===== src/rtl/median_filter_ctrl.sv =====
// Frame sequencer for the 3x3 median filter: streams 3-row columns into the filter
// and writes the (IMG_W-2)x(IMG_H-2) interior medians. Optional MF_READABLE_CHK_EN adds err.
module median_filter_ctrl #(
    parameter int IMG_W  = 8,
    parameter int IMG_H  = 8,
    parameter int ADDR_W = 6,
    parameter int PIX_W  = 5,
    parameter int LAT    = 3
) (
    input  logic              clk,
    input  logic              reset,
    input  logic              start,
    output logic              busy,
    output logic              done,
    output logic              mem_rd,
    output logic [ADDR_W-1:0] mem_addr0,
    output logic [ADDR_W-1:0] mem_addr1,
    output logic [ADDR_W-1:0] mem_addr2,
    output logic              flt_reset,
    output logic              flt_enable,
    input  logic [PIX_W-1:0]  flt_pixel_out,
    input  logic              flt_readable,
    output logic              wr_en,
    output logic [ADDR_W-1:0] wr_addr,
    output logic [PIX_W-1:0]  wr_data
`ifdef MF_READABLE_CHK_EN
    ,
    output logic              err
`endif
);

    localparam int CW = $clog2(IMG_W);
    localparam int RW = $clog2(IMG_H);
    localparam int DW = (LAT > 1) ? $clog2(LAT) : 1;

    localparam logic [CW-1:0]     C_LAST = CW'(IMG_W - 1);
    localparam logic [RW-1:0]     R_LAST = RW'(IMG_H - 2);
    localparam logic [DW-1:0]     D_LAST = DW'(LAT - 1);
    localparam logic [ADDR_W-1:0] W_A    = ADDR_W'(IMG_W);
    localparam logic [ADDR_W-1:0] W_A2   = ADDR_W'(2 * IMG_W);

    typedef enum logic [2:0] {
        S_IDLE  = 3'd0,
        S_RST   = 3'd1,
        S_FEED  = 3'd2,
        S_DRAIN = 3'd3,
        S_DONE  = 3'd4
    } state_t;

    state_t                        state_q, state_d;
    logic [RW-1:0]                 r_q, r_d;
    logic [CW-1:0]                 c_q, c_d;
    logic [ADDR_W-1:0]             base_q, base_d;
    logic [ADDR_W-1:0]             dst_q, dst_d;
    logic [DW-1:0]                 drn_q, drn_d;
    logic [LAT-1:0]                vld_pipe_q, vld_pipe_d;
    logic [LAT-1:0][ADDR_W-1:0]    addr_pipe_q, addr_pipe_d;
    logic                          rst_pulse;
    logic                          issue_vld;

    // ---------------- state register ----------------
    always_ff @(posedge clk or posedge reset) begin
        if (reset) begin
            state_q <= S_IDLE;
        end else begin
            state_q <= state_d;
        end
    end

    // ---------------- next-state logic ----------------
    always_comb begin
        state_d = state_q;
        case (state_q)
            S_IDLE:  if (start) state_d = S_RST;
            S_RST:   state_d = S_FEED;
            S_FEED:  if (r_q == R_LAST && c_q == C_LAST) state_d = S_DRAIN;
            S_DRAIN: if (drn_q == D_LAST) state_d = S_DONE;
            S_DONE:  state_d = S_IDLE;
            default: state_d = S_IDLE;
        endcase
    end

    // ---------------- output logic ----------------
    always_comb begin
        busy       = 1'b0;
        done       = 1'b0;
        mem_rd     = 1'b0;
        flt_enable = 1'b0;
        rst_pulse  = 1'b0;
        mem_addr0  = '0;
        mem_addr1  = '0;
        mem_addr2  = '0;
        case (state_q)
            S_RST: begin
                busy      = 1'b1;
                rst_pulse = 1'b1;
            end
            S_FEED: begin
                busy       = 1'b1;
                mem_rd     = 1'b1;
                flt_enable = 1'b1;
                mem_addr0  = base_q + ADDR_W'(c_q);
                mem_addr1  = base_q + ADDR_W'(c_q) + W_A;
                mem_addr2  = base_q + ADDR_W'(c_q) + W_A2;
            end
            S_DRAIN: begin
                busy       = 1'b1;
                flt_enable = 1'b1;
            end
            S_DONE:  done = 1'b1;
            default: ;
        endcase
    end

    assign flt_reset = reset | rst_pulse;

    // ---------------- column / row counters ----------------
    // base_q tracks (r-1)*IMG_W; dst_q counts valid windows issued, which is the
    // raster-order destination address since writes land in order.
    assign issue_vld = (state_q == S_FEED) && (c_q >= CW'(2));

    always_comb begin
        r_d    = r_q;
        c_d    = c_q;
        base_d = base_q;
        dst_d  = dst_q;
        drn_d  = drn_q;
        case (state_q)
            S_RST: begin
                r_d    = RW'(1);
                c_d    = '0;
                base_d = '0;
                dst_d  = '0;
                drn_d  = '0;
            end
            S_FEED: begin
                if (c_q == C_LAST) begin
                    c_d    = '0;
                    r_d    = r_q + RW'(1);
                    base_d = base_q + W_A;
                end else begin
                    c_d = c_q + CW'(1);
                end
                if (issue_vld) dst_d = dst_q + ADDR_W'(1);
            end
            S_DRAIN: drn_d = drn_q + DW'(1);
            default: ;
        endcase
    end

    // ---------------- write tracking pipeline ----------------
    always_comb begin
        vld_pipe_d     = '0;
        addr_pipe_d    = '0;
        vld_pipe_d[0]  = issue_vld;
        addr_pipe_d[0] = dst_q;
        for (int i = 1; i < LAT; i++) begin
            vld_pipe_d[i]  = vld_pipe_q[i-1];
            addr_pipe_d[i] = addr_pipe_q[i-1];
        end
    end

    always_ff @(posedge clk or posedge reset) begin
        if (reset) begin
            r_q         <= '0;
            c_q         <= '0;
            base_q      <= '0;
            dst_q       <= '0;
            drn_q       <= '0;
            vld_pipe_q  <= '0;
            addr_pipe_q <= '0;
        end else begin
            r_q         <= r_d;
            c_q         <= c_d;
            base_q      <= base_d;
            dst_q       <= dst_d;
            drn_q       <= drn_d;
            vld_pipe_q  <= vld_pipe_d;
            addr_pipe_q <= addr_pipe_d;
        end
    end

    assign wr_en   = vld_pipe_q[LAT-1];
    assign wr_addr = addr_pipe_q[LAT-1];
    assign wr_data = flt_pixel_out;

`ifdef MF_READABLE_CHK_EN
    // err reports in the offending write cycle and holds until the next RST
    logic err_q, err_d, err_hit;

    assign err_hit = wr_en & ~flt_readable;

    always_comb begin
        err_d = err_q | err_hit;
        if (state_q == S_RST) err_d = 1'b0;
    end

    always_ff @(posedge clk or posedge reset) begin
        if (reset) err_q <= 1'b0;
        else       err_q <= err_d;
    end

    assign err = err_q | err_hit;
`else
    logic unused_readable;
    assign unused_readable = flt_readable;
`endif

endmodule


===== config.mk =====
export PLATFORM = asap7
export DESIGN_NAME = median_filter_ctrl
export DESIGN_NICKNAME = d
export VERILOG_FILES = /design/src/rtl/median_filter_ctrl.sv
export SDC_FILE = /design/constraint.sdc
export NUM_CORES = 1
export LEC_CHECK = 0
export ABC_AREA = 1
export BUFFER_PORTS_ARGS = -buffer_cell BUFx4_ASAP7_75t_R
export CORE_MARGIN = 1.2
export CORE_UTILIZATION = 50
export CORNER = BC
export DETAILED_ROUTE_END_ITERATION = 10
export PLACE_DENSITY = 0.77
export SETUP_SLACK_MARGIN = 15.0
export SYNTH_ARGS = -nofsm -noshare
export SYNTH_HDL_FRONTEND = slang
export SYNTH_SLANG_ARGS = --single-unit

===== constraint.sdc =====
# times in ps, capacitances in fF
create_clock -name clk -period 155 [get_ports clk]
set_input_delay 31 -clock clk [delete_from_list [all_inputs] [get_ports clk]]
set_output_delay 31 -clock clk [all_outputs]
set_load 2 [all_outputs]

===== asap7_excerpts/config.mk =====
# Excerpt of asap7/config.mk
# The design's config.mk overrides what is set with ?=.
export DONT_USE_CELLS          = *x1p*_ASAP7* *xp*_ASAP7*
export DONT_USE_CELLS          += SDF* ICG*
export PLACE_DENSITY ?= 0.60
export MIN_ROUTING_LAYER       ?= M2
export MIN_CLK_ROUTING_LAYER   ?= M4
export MAX_ROUTING_LAYER       ?= M7

===== asap7_excerpts/tech.lef =====
# Excerpt of asap7/lef/asap7_tech_1x_201209.lef
LAYER M1
  TYPE ROUTING ;
  DIRECTION VERTICAL ;
  PITCH 0.036 ;
  WIDTH 0.018 ;
END M1
LAYER M2
  TYPE ROUTING ;
  DIRECTION HORIZONTAL ;
  WIDTH 0.018 ;
  PITCH 0.045 0.036 ;
END M2
LAYER M3
  TYPE ROUTING ;
  DIRECTION VERTICAL ;
  PITCH 0.036 ;
  WIDTH 0.018 ;
END M3
LAYER M4
  TYPE ROUTING ;
  DIRECTION HORIZONTAL ;
  PITCH 0.048 ;
  WIDTH 0.024 ;
END M4
LAYER M5
  TYPE ROUTING ;
  DIRECTION VERTICAL ;
  PITCH 0.048 ;
  WIDTH 0.024 ;
END M5
LAYER M6
  TYPE ROUTING ;
  DIRECTION HORIZONTAL ;
  PITCH 0.064 ;
  WIDTH 0.032 ;
END M6
LAYER M7
  TYPE ROUTING ;
  DIRECTION VERTICAL ;
  PITCH 0.064 ;
  WIDTH 0.032 ;
  TYPE ROUTING ;
  DIRECTION VERTICAL ;
END M7
# Excerpt of asap7/lef/asap7sc7p5t_28_R_1x_220121a.lef
SITE asap7sc7p5t
  CLASS CORE ;
  SIZE 0.054 BY 0.270 ;
END asap7sc7p5t

===== asap7_excerpts/setRC.tcl =====
# Excerpt of asap7/setRC.tcl
# Resistance in kohm and capacitance in fF, per um of wire. Final timing uses extracted values instead.
set_layer_rc -layer M2 -resistance 4.62311E-02 -capacitance 1.84542E-01
set_layer_rc -layer M3 -resistance 3.63251E-02 -capacitance 1.53955E-01
set_layer_rc -layer M4 -resistance 2.03083E-02 -capacitance 1.89434E-01
set_layer_rc -layer M5 -resistance 1.93005E-02 -capacitance 1.71593E-01
set_layer_rc -layer M6 -resistance 1.18619E-02 -capacitance 1.76146E-01
set_layer_rc -layer M7 -resistance 1.25311E-02 -capacitance 1.47030E-01
set_wire_rc -signal -resistance 3.23151E-02 -capacitance 1.73323E-01
set_wire_rc -clock -resistance 5.13971E-02 -capacitance 1.44549E-01

===== asap7_excerpts/cells.lib =====
/* Excerpt of the cell library that the flow read, with its values unchanged. Cells: for some kinds
   of gate, the type with the most instances after synthesis (run 1). It also covers part of the
   worst setup path after layout (run 1). Delay tables are given for some arcs of that path, cut to
   the rows and columns near its slews and loads. All files have the units and conditions of the
   first. Other cells, attributes and tables are omitted. */
/* asap7/lib/NLDM/asap7sc7p5t_AO_RVT_FF_nldm_211120.lib.gz */
library (asap7sc7p5t_AO_RVT_FF_nldm_211120) {
  delay_model : table_lookup;
  capacitive_load_unit (1,ff);
  leakage_power_unit : "1pW";
  time_unit : "1ps";
  voltage_unit : "1V";
  nom_temperature : 0;
  nom_voltage : 0.77;
  operating_conditions (PVT_0P77V_0C) {
    process : 1;
    temperature : 0;
    voltage : 0.77;
  }
  lu_table_template (delay_template_7x7_x1) {
    variable_1 : input_net_transition;
    variable_2 : total_output_net_capacitance;
  }
  cell (AO21x1_ASAP7_75t_R) {
    area : 0.08748;
    pin (Y) {
      direction : output;
      function : "(A1 * A2) + (B)";
      timing () {
        related_pin : "A2";
        timing_sense : positive_unate;
        timing_type : combinational;
        cell_fall (delay_template_7x7_x1) {
          index_1 ("5, 10, 20");
          index_2 ("0.72, 1.44");
          values ( \
            "13.5205, 15.6911", \
            "14.8948, 17.0571", \
            "17.4909, 19.6835" \
          );
        }
      }
    }
    pin (A1) {
      direction : input;
      capacitance : 0.620008;
    }
    pin (A2) {
      direction : input;
      capacitance : 0.634173;
    }
    pin (B) {
      direction : input;
      capacitance : 0.634463;
    }
  }
}
/* asap7/lib/NLDM/asap7sc7p5t_INVBUF_RVT_FF_nldm_220122.lib.gz */
library (asap7sc7p5t_INVBUF_RVT_FF_nldm_211120) {
  lu_table_template (delay_template_7x7_x1) {
    variable_1 : input_net_transition;
    variable_2 : total_output_net_capacitance;
  }
  cell (BUFx2_ASAP7_75t_R) {
    area : 0.0729;
    leakage_power () {
      value : 86.9786;
    }
    pin (Y) {
      direction : output;
      function : "A";
    }
    pin (A) {
      direction : input;
      capacitance : 0.577042;
    }
  }
  cell (BUFx4f_ASAP7_75t_R) {
    area : 0.11664;
    pin (Y) {
      direction : output;
      function : "A";
      timing () {
        related_pin : "A";
        timing_sense : positive_unate;
        timing_type : combinational;
        cell_fall (delay_template_7x7_x1) {
          index_1 ("5, 10");
          index_2 ("2.88, 5.76, 11.52");
          values ( \
            "12.8191, 15.0062, 18.7808", \
            "14.5053, 16.6978, 20.4654" \
          );
        }
      }
    }
    pin (A) {
      direction : input;
      capacitance : 1.08995;
    }
  }
  cell (INVx1_ASAP7_75t_R) {
    area : 0.04374;
    leakage_power () {
      value : 32.6162;
    }
    pin (Y) {
      direction : output;
      function : "!A";
    }
    pin (A) {
      direction : input;
      capacitance : 0.683716;
    }
  }
  cell (INVx3_ASAP7_75t_R) {
    area : 0.0729;
    pin (Y) {
      direction : output;
      function : "!A";
      timing () {
        related_pin : "A";
        timing_sense : negative_unate;
        timing_type : combinational;
        cell_fall (delay_template_7x7_x1) {
          index_1 ("20, 40");
          index_2 ("2.88, 5.76");
          values ( \
            "8.23703, 11.5694", \
            "10.3766, 14.8628" \
          );
        }
      }
    }
    pin (A) {
      direction : input;
      capacitance : 1.95945;
    }
  }
}
/* asap7/lib/NLDM/asap7sc7p5t_SIMPLE_RVT_FF_nldm_211120.lib.gz */
library (asap7sc7p5t_SIMPLE_RVT_FF_nldm_250407) {
  lu_table_template (delay_template_7x7) {
    variable_1 : input_net_transition;
    variable_2 : total_output_net_capacitance;
  }
  cell (NAND2x1_ASAP7_75t_R) {
    area : 0.08748;
    cell_leakage_power : 73.0228;
    leakage_power () {
      value : 73.0228;
    }
    pin (Y) {
      direction : output;
      function : "(!A) + (!B)";
    }
    pin (A) {
      direction : input;
      capacitance : 1.07898;
    }
    pin (B) {
      direction : input;
      capacitance : 1.08055;
    }
  }
  cell (NAND3x2_ASAP7_75t_R) {
    area : 0.2916;
    pin (Y) {
      direction : output;
      function : "(!A) + (!B) + (!C)";
      timing () {
        related_pin : "C";
        timing_sense : negative_unate;
        timing_type : combinational;
        cell_rise (delay_template_7x7) {
          index_1 ("5, 10, 20, 40");
          index_2 ("5.76, 11.52");
          values ( \
            "17.181, 25.0695", \
            "18.8369, 26.7509", \
            "22.2731, 30.2018", \
            "28.9988, 37.2159" \
          );
        }
      }
    }
    pin (A) {
      direction : input;
      capacitance : 2.8911;
    }
    pin (B) {
      direction : input;
      capacitance : 2.82094;
    }
    pin (C) {
      direction : input;
      capacitance : 2.6173;
    }
  }
  cell (NOR2x1_ASAP7_75t_R) {
    area : 0.08748;
    cell_leakage_power : 45.8729;
    leakage_power () {
      value : 45.8729;
    }
    pin (Y) {
      direction : output;
      function : "(!A * !B)";
    }
    pin (A) {
      direction : input;
      capacitance : 1.08944;
    }
    pin (B) {
      direction : input;
      capacitance : 1.10419;
    }
  }
  cell (NOR2x2_ASAP7_75t_R) {
    area : 0.1458;
    pin (Y) {
      direction : output;
      function : "(!A * !B)";
      timing () {
        related_pin : "A";
        timing_sense : negative_unate;
        timing_type : combinational;
        cell_fall (delay_template_7x7) {
          index_1 ("20, 40");
          index_2 ("1.44, 2.88");
          values ( \
            "10.7156, 13.02", \
            "13.7775, 16.8085" \
          );
        }
      }
    }
    pin (A) {
      direction : input;
      capacitance : 2.10831;
    }
    pin (B) {
      direction : input;
      capacitance : 2.22658;
    }
  }
}
/* asap7/lib/NLDM/asap7sc7p5t_SEQ_RVT_FF_nldm_220123.lib */
library (asap7sc7p5t_SEQ_RVT_FF_nldm_220123) {
  lu_table_template (delay_template_7x7) {
    variable_1 : input_net_transition;
    variable_2 : total_output_net_capacitance;
  }
  cell (DFFASRHQNx1_ASAP7_75t_R) {
    area : 0.37908;
    leakage_power () {
      value : 190.671;
    }
    pin (QN) {
      direction : output;
      function : "IQN";
      timing () {
        related_pin : "CLK";
        timing_sense : non_unate;
        timing_type : rising_edge;
        cell_rise (delay_template_7x7) {
          index_1 ("20, 40");
          index_2 ("1.44, 2.88, 5.76");
          values ( \
            "44.7092, 50.5411, 60.2201", \
            "48.6359, 54.4694, 64.1477" \
          );
        }
      }
    }
    pin (CLK) {
      direction : input;
      capacitance : 0.503152;
    }
    pin (D) {
      direction : input;
      capacitance : 0.623429;
    }
    pin (RESETN) {
      direction : input;
      capacitance : 0.802909;
    }
    pin (SETN) {
      direction : input;
      capacitance : 1.16446;
    }
    ff (IQN,IQNN) {
      clear : "!SETN";
      clocked_on : "CLK";
      next_state : "!D";
      preset : "!RESETN";
    }
  }
}

The excerpt's cells in the synthesized netlist (run 1)
- cells by type (library cell ; count ; area of all instances (sq um)):
    INVx1 ; 50 ; 2.187
    DFFASRHQNx1 ; 41 ; 15.542
    NOR2x1 ; 24 ; 2.100
    NAND2x1 ; 13 ; 1.137
    BUFx2 ; 13 ; 0.948
    AO21x1 ; 7 ; 0.612
    NAND3x2 ; 1 ; 0.292
    NOR2x2 ; 1 ; 0.146
    other types (20) ; 57 ; 6.969
    all cells ; 207 ; 29.933

Cell delays on the worst setup path of the routed design (run 1)
Extracted parasitics: loads include the wires, and delays are computed at the effective capacitance, not at the whole load.
- path kind: register -> output
- launch clock arrival: 39.8 ps
- arcs (library cell ; pins ; edges ; input wire delay (ps) ; slew at the input (ps) ; load capacitance (fF) ; cell delay (ps)):
    DFFASRHQNx1 ; CLK -> QN ; rise -> rise ; 0.0 ; 29.0 ; 3.34 ; 53.8
    INVx3 ; A -> Y ; rise -> fall ; 0.1 ; 30.4 ; 3.83 ; 10.5
    NAND3x2 ; C -> Y ; fall -> rise ; 0.5 ; 13.9 ; 8.76 ; 23.5
    NOR2x2 ; A -> Y ; rise -> fall ; 2.6 ; 38.7 ; 2.33 ; 15.3
    AO21x1 ; A2 -> Y ; fall -> fall ; 0.3 ; 16.8 ; 1.11 ; 17.8
    BUFx4f ; A -> Y ; fall -> fall ; 0.0 ; 9.1 ; 2.19 ; 13.6
- arrival: 178.0 ps
- data required time: 124.0 ps
- path slack: -54.0 ps

==> results.md, run 1 <==
* Status: finished, violations left
* Failing checks: setup timing
* Final min period at 209 ps
* Gr usage total at 0.0661
* R2R Path Start: state_q[1]
* Pre-antenna DRT Iters at 4
* Placed cells at 355
* First-pass GRT wire length at approximately 870 µm
* Starting density of the core at 0.516
* WP data arrival at 178 ps
* Leakage at roughly 33 nW
* Setup_tns at -1680 ps
* Hold WS at 18.7 ps
* DRC at 0
* Area leader, netlist: DFFASRHQNx1
* Hpwl dp at 374 µm
* Ports at 44
* Worst R2R Setup Slack at -39 ps
* Core area at around 58 µm²
* Least-Margin Pin Slew at ~100 ps
* Synth unique cells at 28
* Register area share after synthesis at 0.519
* Final hold vios at 0
* Total CTS buffers at 5
* Final setup margin at -54.0 ps
* Hold-fix buffers at CTS at 0
* Largest net degree at the start of global routing at 42
* Share of layout cells above drive strength 1 at 0.444
* PwrDens at 11300 nW/µm²
* TritonCTS clock tree: built
* Later-pin clock latency in the skew report at just over 40 ps
* DR vias at 2046
* CTS H-Tree Depth at 2
* Final Wtd Congestion at 0.523
* Data required, critical path at around 120 ps
* Most frequent cells in the layout: INVx1 (46), BUFx3 (43), DFFASRHQNx1 (41), TIEHIx1 (41), BUFx6f (28)
* Clk pin slew, worst setup/hold paths at 31 ps
* M4 usage at 0.0177
* Post-Route WL at 521 µm
* Synth warn at 1
* Overall die area at about 100 µm²
* Area contributors post-synth: DFFASRHQNx1 (52%), INVx1 (7.3%), NOR2x1 (7.0%), NAND2x1 (3.8%), AOI21x1 (3.5%)
* Root Buffer: BUFx2
* Syn Area/Cell at around 0.14 µm²
* Die H at 10.1 µm
* Max cap viols at 0
* # rows at 28
* Worst reg2reg path depth at 9
* Maximum VDD drop at ~0.0047 V
* Final period utilization at 1.35
* Setup CP Type: flip-flop to output pin
* Vias in the first global route at 1994
* Antenna Nets Post-Route at 0
* Setup crit start kind: flip-flop
* Min-delay worst type: input pin to async pin
* Chip Width at between 10 and 15 µm
* GRT overflow at 0
* WL/cell at approximately 1.4 µm
* Normalized max-slew margin at 0.680
* M2 Resource Use GR at 0.129
* Clock Tree Buf Depth at 2
* Unrepaired setup endpoints after global routing: yes
* Power consumption at 495 µW
* 1st-iter DRT viols at 29
* # fillers at about 250
* Max Clk Rate at between 4000 and 5000 MHz
* GRT Max-Usage Layer: M3
* M3 Use GR at 0.149
* Worst setup EP type: output pin
* Number of diodes at 0
* Cells after Synth at 207
* Post-synthesis register bit count at between 40 and 50
* Yosys top cell area share at 0.519
* Input/output buffers at 32
* Commonest non-fill, non-tap cell in the layout: INVx1
* Final #Nets at roughly 340
* Max-slew violation count at 0
* Largest fanout on the critical path at 6
* Via density at approximately 5.3
* Final std cells w/o fill at a little under 400
* Area grow syn2layout at 46.1%
* Final Skew at 4.75 ps
* Cell Area, Synth at roughly 30 µm²
* Worst r2r dst: dst_q[2]
* Clock Sink Count at slightly above 40
* Setup violations, final at 44
[final cells by class]
type	instances	area, µm²	share of cell area
flip-flops and latches	41	15.5	0.355
multi-input cells	97	11.6	0.265
repair buffers	91	10.1	0.232
inverters	51	2.42	0.0553
tie cells	41	1.79	0.0410
well taps	56	1.63	0.0373
clock buffers	5	0.365	0.00833
clock inverters	3	0.262	0.00600
[kinds of logic (layout without fill, tap and decap cells)]
group	after synthesis	in the layout	synth area share
simple gates	61	61	0.211
compound gates	32	32	0.119
buf+inv	68	150	0.128
other cells	1	41	0.00146
xor+xnor	4	4	0.0214
flops	41	41	0.519
[how the worst max path moves through the flow]
stage | endpoint | slack (ps) | from | cells after the start
after floorplan | r_q[2] | -19 | state_q[0] | 6
after global placement | base_q[3] | -14 | state_q[2] | 7
after detailed placement | base_q[3] | -15 | state_q[2] | 7
after CTS | mem_addr0[1] | -53 | state_q[0] | 5
after global routing | mem_addr0[2] | -61 | state_q[1] | 5
final | mem_addr2[5] | -54 | state_q[1] | 5
[state kept, by name, summed over array words and instances, names as in the netlist]
signal,flops
addr_pipe_d,12
dst_q,6
wr_addr,6
base_q,3
c_q,3
r_q,3
state_q,3
vld_pipe_q,3
drn_q,2
[timing repair]
item / 4_1_cts / 5_1_grt
setup endpoints to repair: 51 / 51
hold endpoints to repair: 0 / 0
resized for setup: 60 / 15
pin swaps: 25 / 15
setup buffers: 17 / 5
[power by group]
part / internal, mW / total (mW) / switching, mW
logic: 0.00379 / 0.0233 / 0.0194
registers: 0.269 / 0.269 / 0
clock network: 0.0581 / 0.203 / 0.145
total: 0.331 / 0.495 / 0.164
[cells in the mapped netlist]
| master | number |
|---|---|
| INVx1 | 50 |
| DFFASRHQNx1 | 41 |
| NOR2x1 | 24 |
| BUFx2 | 13 |
| NAND2x1 | 13 |
| AOI21x1 | 9 |
| AO21x1 | 7 |
| OAI21x1 | 7 |
| AND3x1 | 6 |
| NAND2x2 | 6 |
| OA21x2 | 6 |
| NAND3x1 | 4 |
| AND2x2 | 3 |
| XOR2x2 | 3 |
| BUFx6f | 2 |
| AO21x2 | 1 |
| AO22x1 | 1 |
| AO31x2 | 1 |
| BUFx12f | 1 |
| BUFx3 | 1 |
| INVx2 | 1 |
| NAND3x2 | 1 |
| NOR2x2 | 1 |
| NOR3x1 | 1 |
| OR2x2 | 1 |
| OR3x1 | 1 |
| TIEHIx1 | 1 |
| XNOR2x2 | 1 |
[critical path, cell delays in order (launching register included)]
cell and delay (ps):
DFFASRHQNx1 54, INVx3 10, NAND3x2 24, NOR2x2 15
AO21x1 18, BUFx4f 14
[layer usage]
metal	part of all wire	wire (µm)	vias up
M7	0	0	-
M2	0.33	171	1107
M1	-	-	797
M6	0	0	0
M5	0.040	21	2
M3	0.54	283	110
M4	0.084	44	30
[stage by stage]
step	util	cell area [µm²]	setup slack (ps)
floorplan	-	32.4	-18.8
global placement	0.675	39.1	-14.1
CTS	0.740	42.9	-53.2
detailed placement	0.675	39.1	-15.2
finish	0.755	43.7	-54.0
global route	0.755	43.7	-60.5
No activity file was read; power rests on OpenSTA's default activity.
==> run 2: changes to the inputs <==
--- a/config.mk
+++ b/config.mk
@@ -12,6 +12,7 @@
 export CORNER = BC
 export DETAILED_ROUTE_END_ITERATION = 10
 export PLACE_DENSITY = 0.77
+export RECOVER_POWER = 100
 export SETUP_SLACK_MARGIN = 15.0
 export SYNTH_ARGS = -nofsm -noshare
 export SYNTH_HDL_FRONTEND = slang
==> results.md, run 2 (synthesis gave the netlist of run 1 again) <==
* Largest net degree at the start of global routing at 42 (unchanged)
* Share of layout cells above drive strength 1 at 0.441 (-0.00304)
* 1st-iter DRT viols at 24 (-17%)
* Core area at 58.0 µm² (unchanged)
* WL/cell at 1.35 µm (unchanged)
* Most frequent cells in the layout: INVx1 (47), DFFASRHQNx1 (41), TIEHIx1 (41)
* TritonCTS clock tree: built
* Max cap viols at 0 (unchanged)
* PwrDens at 11400 nW/µm² (+0.31%)
* Max-slew violation count at 0 (unchanged)
* Data required, critical path at 124 ps (about the same)
* Gr usage total at 0.0661 (unchanged)
* Setup CP Type: flip-flop to output pin
* First-pass GRT wire length at 868 µm (unchanged)
* Final #Nets at 337 (unchanged)
* Overall die area at 103 µm² (unchanged)
* Clk pin slew, worst setup/hold paths at 31 ps (about the same)
* Unrepaired setup endpoints after global routing: yes
* Largest fanout on the critical path at 6 (unchanged)
* Max reg flops at 12 (unchanged)
* Normalized max-slew margin at 0.563 (-0.118)
* Input/output buffers at 32 (unchanged)
* Clock Sink Count at 41 (unchanged)
* CTS H-Tree Depth at 2 (unchanged)
* Die H at 10.1 µm (unchanged)
* Maximum VDD drop at 0.00470 V (about the same)
* Commonest non-fill, non-tap cell in the layout: INVx1
* Final hold vios at 0 (unchanged)
* Setup violations, final at 44 (unchanged)
* Hpwl dp at 374 µm (unchanged)
* Clock Tree Buf Depth at 2 (unchanged)
* Ports at 44 (unchanged)
* Min-delay worst type: flip-flop to flip-flop
* Number of diodes at 0 (unchanged)
* Max Clk Rate at 4790 MHz (unchanged)
* Final min period at 209 ps (unchanged)
* Least-Margin Pin Slew at 140 ps (+37.6 ps)
* Chip Width at 10.1 µm (unchanged)
* Via density at 5.31 (unchanged)
* # rows at 28 (unchanged)
* Placed cell areas at 39.1 µm² (unchanged)
* Final Skew at 4.75 ps (unchanged)
* Setup_tns at -1680 ps (-0.260 ps)
* Total CTS buffers at 5 (unchanged)
* GRT overflow at 0 (unchanged)
* Leakage at 32.3 nW (-0.93%)
* Later-pin clock latency in the skew report at 41 ps (about the same)
* Post-Route WL at 521 µm (unchanged)
* Failing checks: setup timing
* Pre-antenna DRT Iters at 4 (unchanged)
* WP data arrival at 178 ps (about the same)
* Design area at 43.6 µm² (-0.37%)
* Worst setup EP type: output pin
* Setup crit start kind: flip-flop
* Root Buffer: BUFx2
* Vias in the first global route at 1994 (unchanged)
* DR vias at 2046 (unchanged)
* Final setup margin at -54.0 ps (unchanged)
* Final Wtd Congestion at 0.523 (unchanged)
* Antenna Nets Post-Route at 0 (unchanged)
* DRC at 0 (unchanged)
* Final period utilization at 1.35 (unchanged)
* Starting density of the core at 0.516 (unchanged)
* Area grow syn2layout at 45.6%
* Status: finished, violations left
## run 2: cell count changes in the layout (fill, tap and decap cells not counted)
cell | previous run | this run
BUFx4 | 3 | 10
BUFx2 | 5 | 8
INVx2 | 1 | 0
BUFx4f | 17 | 10
BUFx3 | 43 | 40
INVx1 | 46 | 47
## run 2: layout make-up
| cell class | instances | area, µm² |
|---|---|---|
| Clock inverter | 3 | 0.262 |
| Timing Repair Buffer | 91 | 9.99 |
| Fill cell | 255 | 14.4 |
| Clock buffer | 5 | 0.365 |
| Inverter | 51 | 2.41 |
| Multi-Input combinational cell | 97 | 11.6 |
| Tap cell | 56 | 1.63 |
| Sequential cell | 41 | 15.5 |
| Tie cell | 41 | 1.79 |
## run 2: per-stage QoR
| stage | util | total power, mW | setup WS (ps) | hold slack (ps) | cells |
|---|---|---|---|---|---|
| floorplan | - | 0.299 | -18.8 | 30.8 | 247 |
| global placement | 0.675 | 0.299 | -14.1 | 30.9 | 355 |
| detailed placement | 0.675 | 0.300 | -15.2 | 31.1 | 355 |
| CTS | 0.740 | 0.496 | -53.2 | 24.6 | 380 |
| global route | 0.752 | 0.510 | -60.5 | 27.1 | 385 |
| finish | 0.752 | 0.495 | -54.0 | 27.3 | 385 |
## run 2: final timing paths
kind	from	cells past startpoint	slack, ps	to
worst max register to register	state_q[1]	9	-39	dst_q[2]
min in group asynchronous	reset	3	36	wr_addr[5]
worst min register to register	addr_pipe_d[6]	1	27	addr_pipe_d[12]
worst max-delay path	state_q[1]	5	-54	mem_addr2[5]
max in group asynchronous	reset	3	79	c_q[0]
worst min-delay path	addr_pipe_d[6]	1	27	addr_pipe_d[12]
## run 2: worst max-delay path, stage by stage, from the launching register on
cell         delay (ps)
DFFASRHQNx1          54
INVx3                10
NAND3x2              24
NOR2x2               15
AO21x1               18
BUFx4f               14
## run 2: repair_timing
item                       CTS  global route
cloned                       0             0
resized for setup           60            15
setup endpoints to repair   51            51
hold buffers                 0             0
pin swaps                   25            15
hold endpoints to repair     0             0
setup buffers               17             5
## run 2: power breakdown
group	leakage, nW	switching (mW)	internal (mW)	total [mW]
sequential	4.66	0	0.269	0.269
combinational	27.3	0.0193	0.00351	0.0228
clock	0.413	0.145	0.0581	0.203
total	32.3	0.164	0.331	0.495
## run 2: per-layer routing
layer  routed length [µm]  track usage
M2                    171        0.129
M6                      0     0.000643
M4                     45       0.0177
M3                    283        0.149
M7                      0            0
M5                     21       0.0231
==> run 3: changes to the inputs <==
--- a/config.mk
+++ b/config.mk
@@ -8,10 +8,11 @@
 export ABC_AREA = 1
 export BUFFER_PORTS_ARGS = -buffer_cell BUFx4_ASAP7_75t_R
 export CORE_MARGIN = 1.2
-export CORE_UTILIZATION = 50
+export CORE_UTILIZATION = 52
 export CORNER = BC
+export CTS_BUF_LIST = BUFx4_ASAP7_75t_R BUFx8_ASAP7_75t_R
 export DETAILED_ROUTE_END_ITERATION = 10
-export PLACE_DENSITY = 0.77
+export PLACE_DENSITY = 0.8
 export RECOVER_POWER = 100
 export SETUP_SLACK_MARGIN = 15.0
 export SYNTH_ARGS = -nofsm -noshare
==> results.md, run 3 (synthesis gave the netlist of run 1 again) <==
* Later-pin clock latency in the skew report at 43 ps (about the same)
* WP data arrival at 178 ps (about the same)
* Hold-fix buffers at CTS at 0 (unchanged)
* 1st-iter DRT viols at 43 (+79%)
* Critical-path top delay cell: DFFASRHQNx1
* Max-slew violation count at 0 (unchanged)
* Total CTS buffers at 5 (unchanged)
* Pre-antenna DRT Iters at 2 (-2)
* Max reg flops at 12 (unchanged)
* Worst path bufs/invs at 3 (+1)
* Maximum VDD drop at 0.00378 V (-20%)
* Clk pin slew, worst setup/hold paths at 20 ps (-11 ps)
* Min-delay worst type: flip-flop to flip-flop
* Commonest non-fill, non-tap cell in the layout: INVx1
* WL/cell at 1.63 µm (+21%)
* Final Util at 0.811 (+0.0588)
* Final min period at 209 ps (-0.424 ps)
* Hold WS at 28.4 ps (+1.11 ps)
* Overall die area at 99.7 µm² (-2.9%)
* Share of layout cells above drive strength 1 at 0.435 (-0.00568)
* Normalized max-slew margin at 0.605 (+0.0424)
* Hpwl dp at 400 µm (+6.9%)
* GRT overflow at 0 (unchanged)
* Max stage delay on crit path at 53 ps (about the same)
* Setup_tns at -1774 ps (-93.5 ps)
* Via density at 5.55 (+4.4%)
* DRC at 0 (unchanged)
* Final Skew at 2.85 ps (-1.90 ps)
* Starting density of the core at 0.547 (+0.0307)
* Number of diodes at 0 (unchanged)
* Root Buffer: BUFx4
* # rows at 27 (-3.6%)
* Worst Setup SP: state_q[1]
* Max cap viols at 0 (unchanged)
* Post-Route WL at 628 µm (+21%)
* PwrDens at 11800 nW/µm² (+4.2%)
* Antenna Nets Post-Route at 0 (unchanged)
* Crit-path cells: INVx3 -> NAND3x2 -> BUFx6f -> NOR2x1 -> BUFx4f
* Delay-heaviest family, CP: flip-flops
* Power consumption at 525 µW (+6.1%)
* Area grow syn2layout at 48.2%
* Final setup margin at -53.5 ps (+0.424 ps)
* Setup CP Type: flip-flop to output pin
* Most frequent cells in the layout: INVx1 (47), DFFASRHQNx1 (41), TIEHIx1 (41)
* TritonCTS clock tree: built
* Setup crit start kind: flip-flop
* Final period utilization at 1.35 (-0.00273)
* Max Clk Rate at 4800 MHz (+0.20%)
* Final #Nets at 339 (+0.59%)
* Data required, critical path at 124 ps (about the same)
* Ports at 44 (unchanged)
* Failing checks: setup timing
* Hold Crit Start: addr_pipe_d[6]
* Unrepaired setup endpoints after global routing: yes
* Largest net degree at the start of global routing at 42 (unchanged)
* Clock Sink Count at 41 (unchanged)
* CTS H-Tree Depth at 2 (unchanged)
* Clock Tree Buf Depth at 2 (unchanged)
* Setup violations, final at 44 (unchanged)
* DR vias at 2137 (+4.4%)
* Gr usage total at 0.0709 (+0.00478)
* Core area at 54.7 µm² (-5.6%)
* Final Wtd Congestion at 0.517 (-1.3%)
* Vias in the first global route at 1980 (-0.70%)
* Largest fanout on the critical path at 5 (-1)
* Worst setup EP type: output pin
* Leakage at 34.5 nW (+6.8%)
* Input/output buffers at 32 (unchanged)
* Chip Width at 9.99 µm (-1.5%)
* R2R Path Start: state_q[1]
* Least-Margin Pin Slew at 126 ps (-13.6 ps)
* Die H at 9.99 µm (-1.5%)
* Final hold vios at 0 (unchanged)
* First-pass GRT wire length at 881 µm (+1.5%)
* Status: finished, violations left
## run 3: changes by cell type in the layout (fill, tap and decap cells not counted), moves of 2 or more
cell     before  now
BUFx12f       0    2
NOR2x2       12   10
INVx2         0    2
BUFx2         8    3
NOR2x1       13   15
BUFx4f       10    6
INVx4         2    0
BUFx6f       28   37
BUFx4        10   15
BUFx3        40   35
## run 3: metal layers
| metal | vias to the layer above | routed length [µm] | GRT usage |
|---|---|---|---|
| M3 | 118 | 350 | 0.156 |
| M6 | 0 | 0 | 0 |
| M5 | 0 | 25 | 0.0289 |
| M2 | 1174 | 200 | 0.133 |
| M7 | - | 0 | 0 |
| M1 | 801 | - | - |
| M4 | 44 | 52 | 0.0270 |
## run 3: area by class of cell
| class | instances | area (µm²) |
|---|---|---|
| Clock inverter | 3 | 0.248 |
| Tap cell | 54 | 1.57 |
| Timing Repair Buffer | 93 | 10.9 |
| Tie cell | 41 | 1.79 |
| Sequential cell | 41 | 15.5 |
| Fill cell | 208 | 10.4 |
| Multi-Input combinational cell | 97 | 11.4 |
| Clock buffer | 5 | 0.510 |
| Inverter | 51 | 2.35 |
## run 3: worst reg2reg max path, stage delays in order, from the launching register on
cell,delay [ps]
DFFASRHQNx1,53
BUFx6f,22
NOR2x2,13
BUFx3,15
BUFx6f,11
BUFx6f,12
BUFx6f,12
BUFx6f,13
AND3x1,18
OA21x2,17
## run 3: timing repair
item	4_1_cts	5_1_grt
gates resized for setup	57	21
endpoints found under the hold margin	0	0
endpoints found under the setup margin	51	51
pin swaps	14	14
setup buffers	17	7
## run 3: per-stage QoR
step / cells / worst slack, ps / area, µm²
CTS: 378 / -51.0 / 42.8
global route: 385 / -59.2 / 44.4
floorplan: 247 / -18.8 / 32.4
detailed placement: 353 / -16.3 / 39.0
global placement: 353 / -14.6 / 39.0
finish: 385 / -53.5 / 44.4
## run 3: where the power goes
group / leakage (nW) / internal, mW / switching, mW
clock network: 0.560 / 0.0897 / 0.142
registers: 4.66 / 0.270 / 0
logic: 29.3 / 0.00368 / 0.0194
## run 3: final timing paths
kind | endpoint | slack, ps | cells past startpoint
setup / recovery | mem_addr1[3] | -54 | 5
hold / removal | addr_pipe_d[12] | 28 | 1
setup reg to reg | c_q[2] | -44 | 9
hold reg to reg | addr_pipe_d[12] | 28 | 1
max in group asynchronous | base_q[3] | 82 | 3
min in group asynchronous | wr_addr[4] | 46 | 3
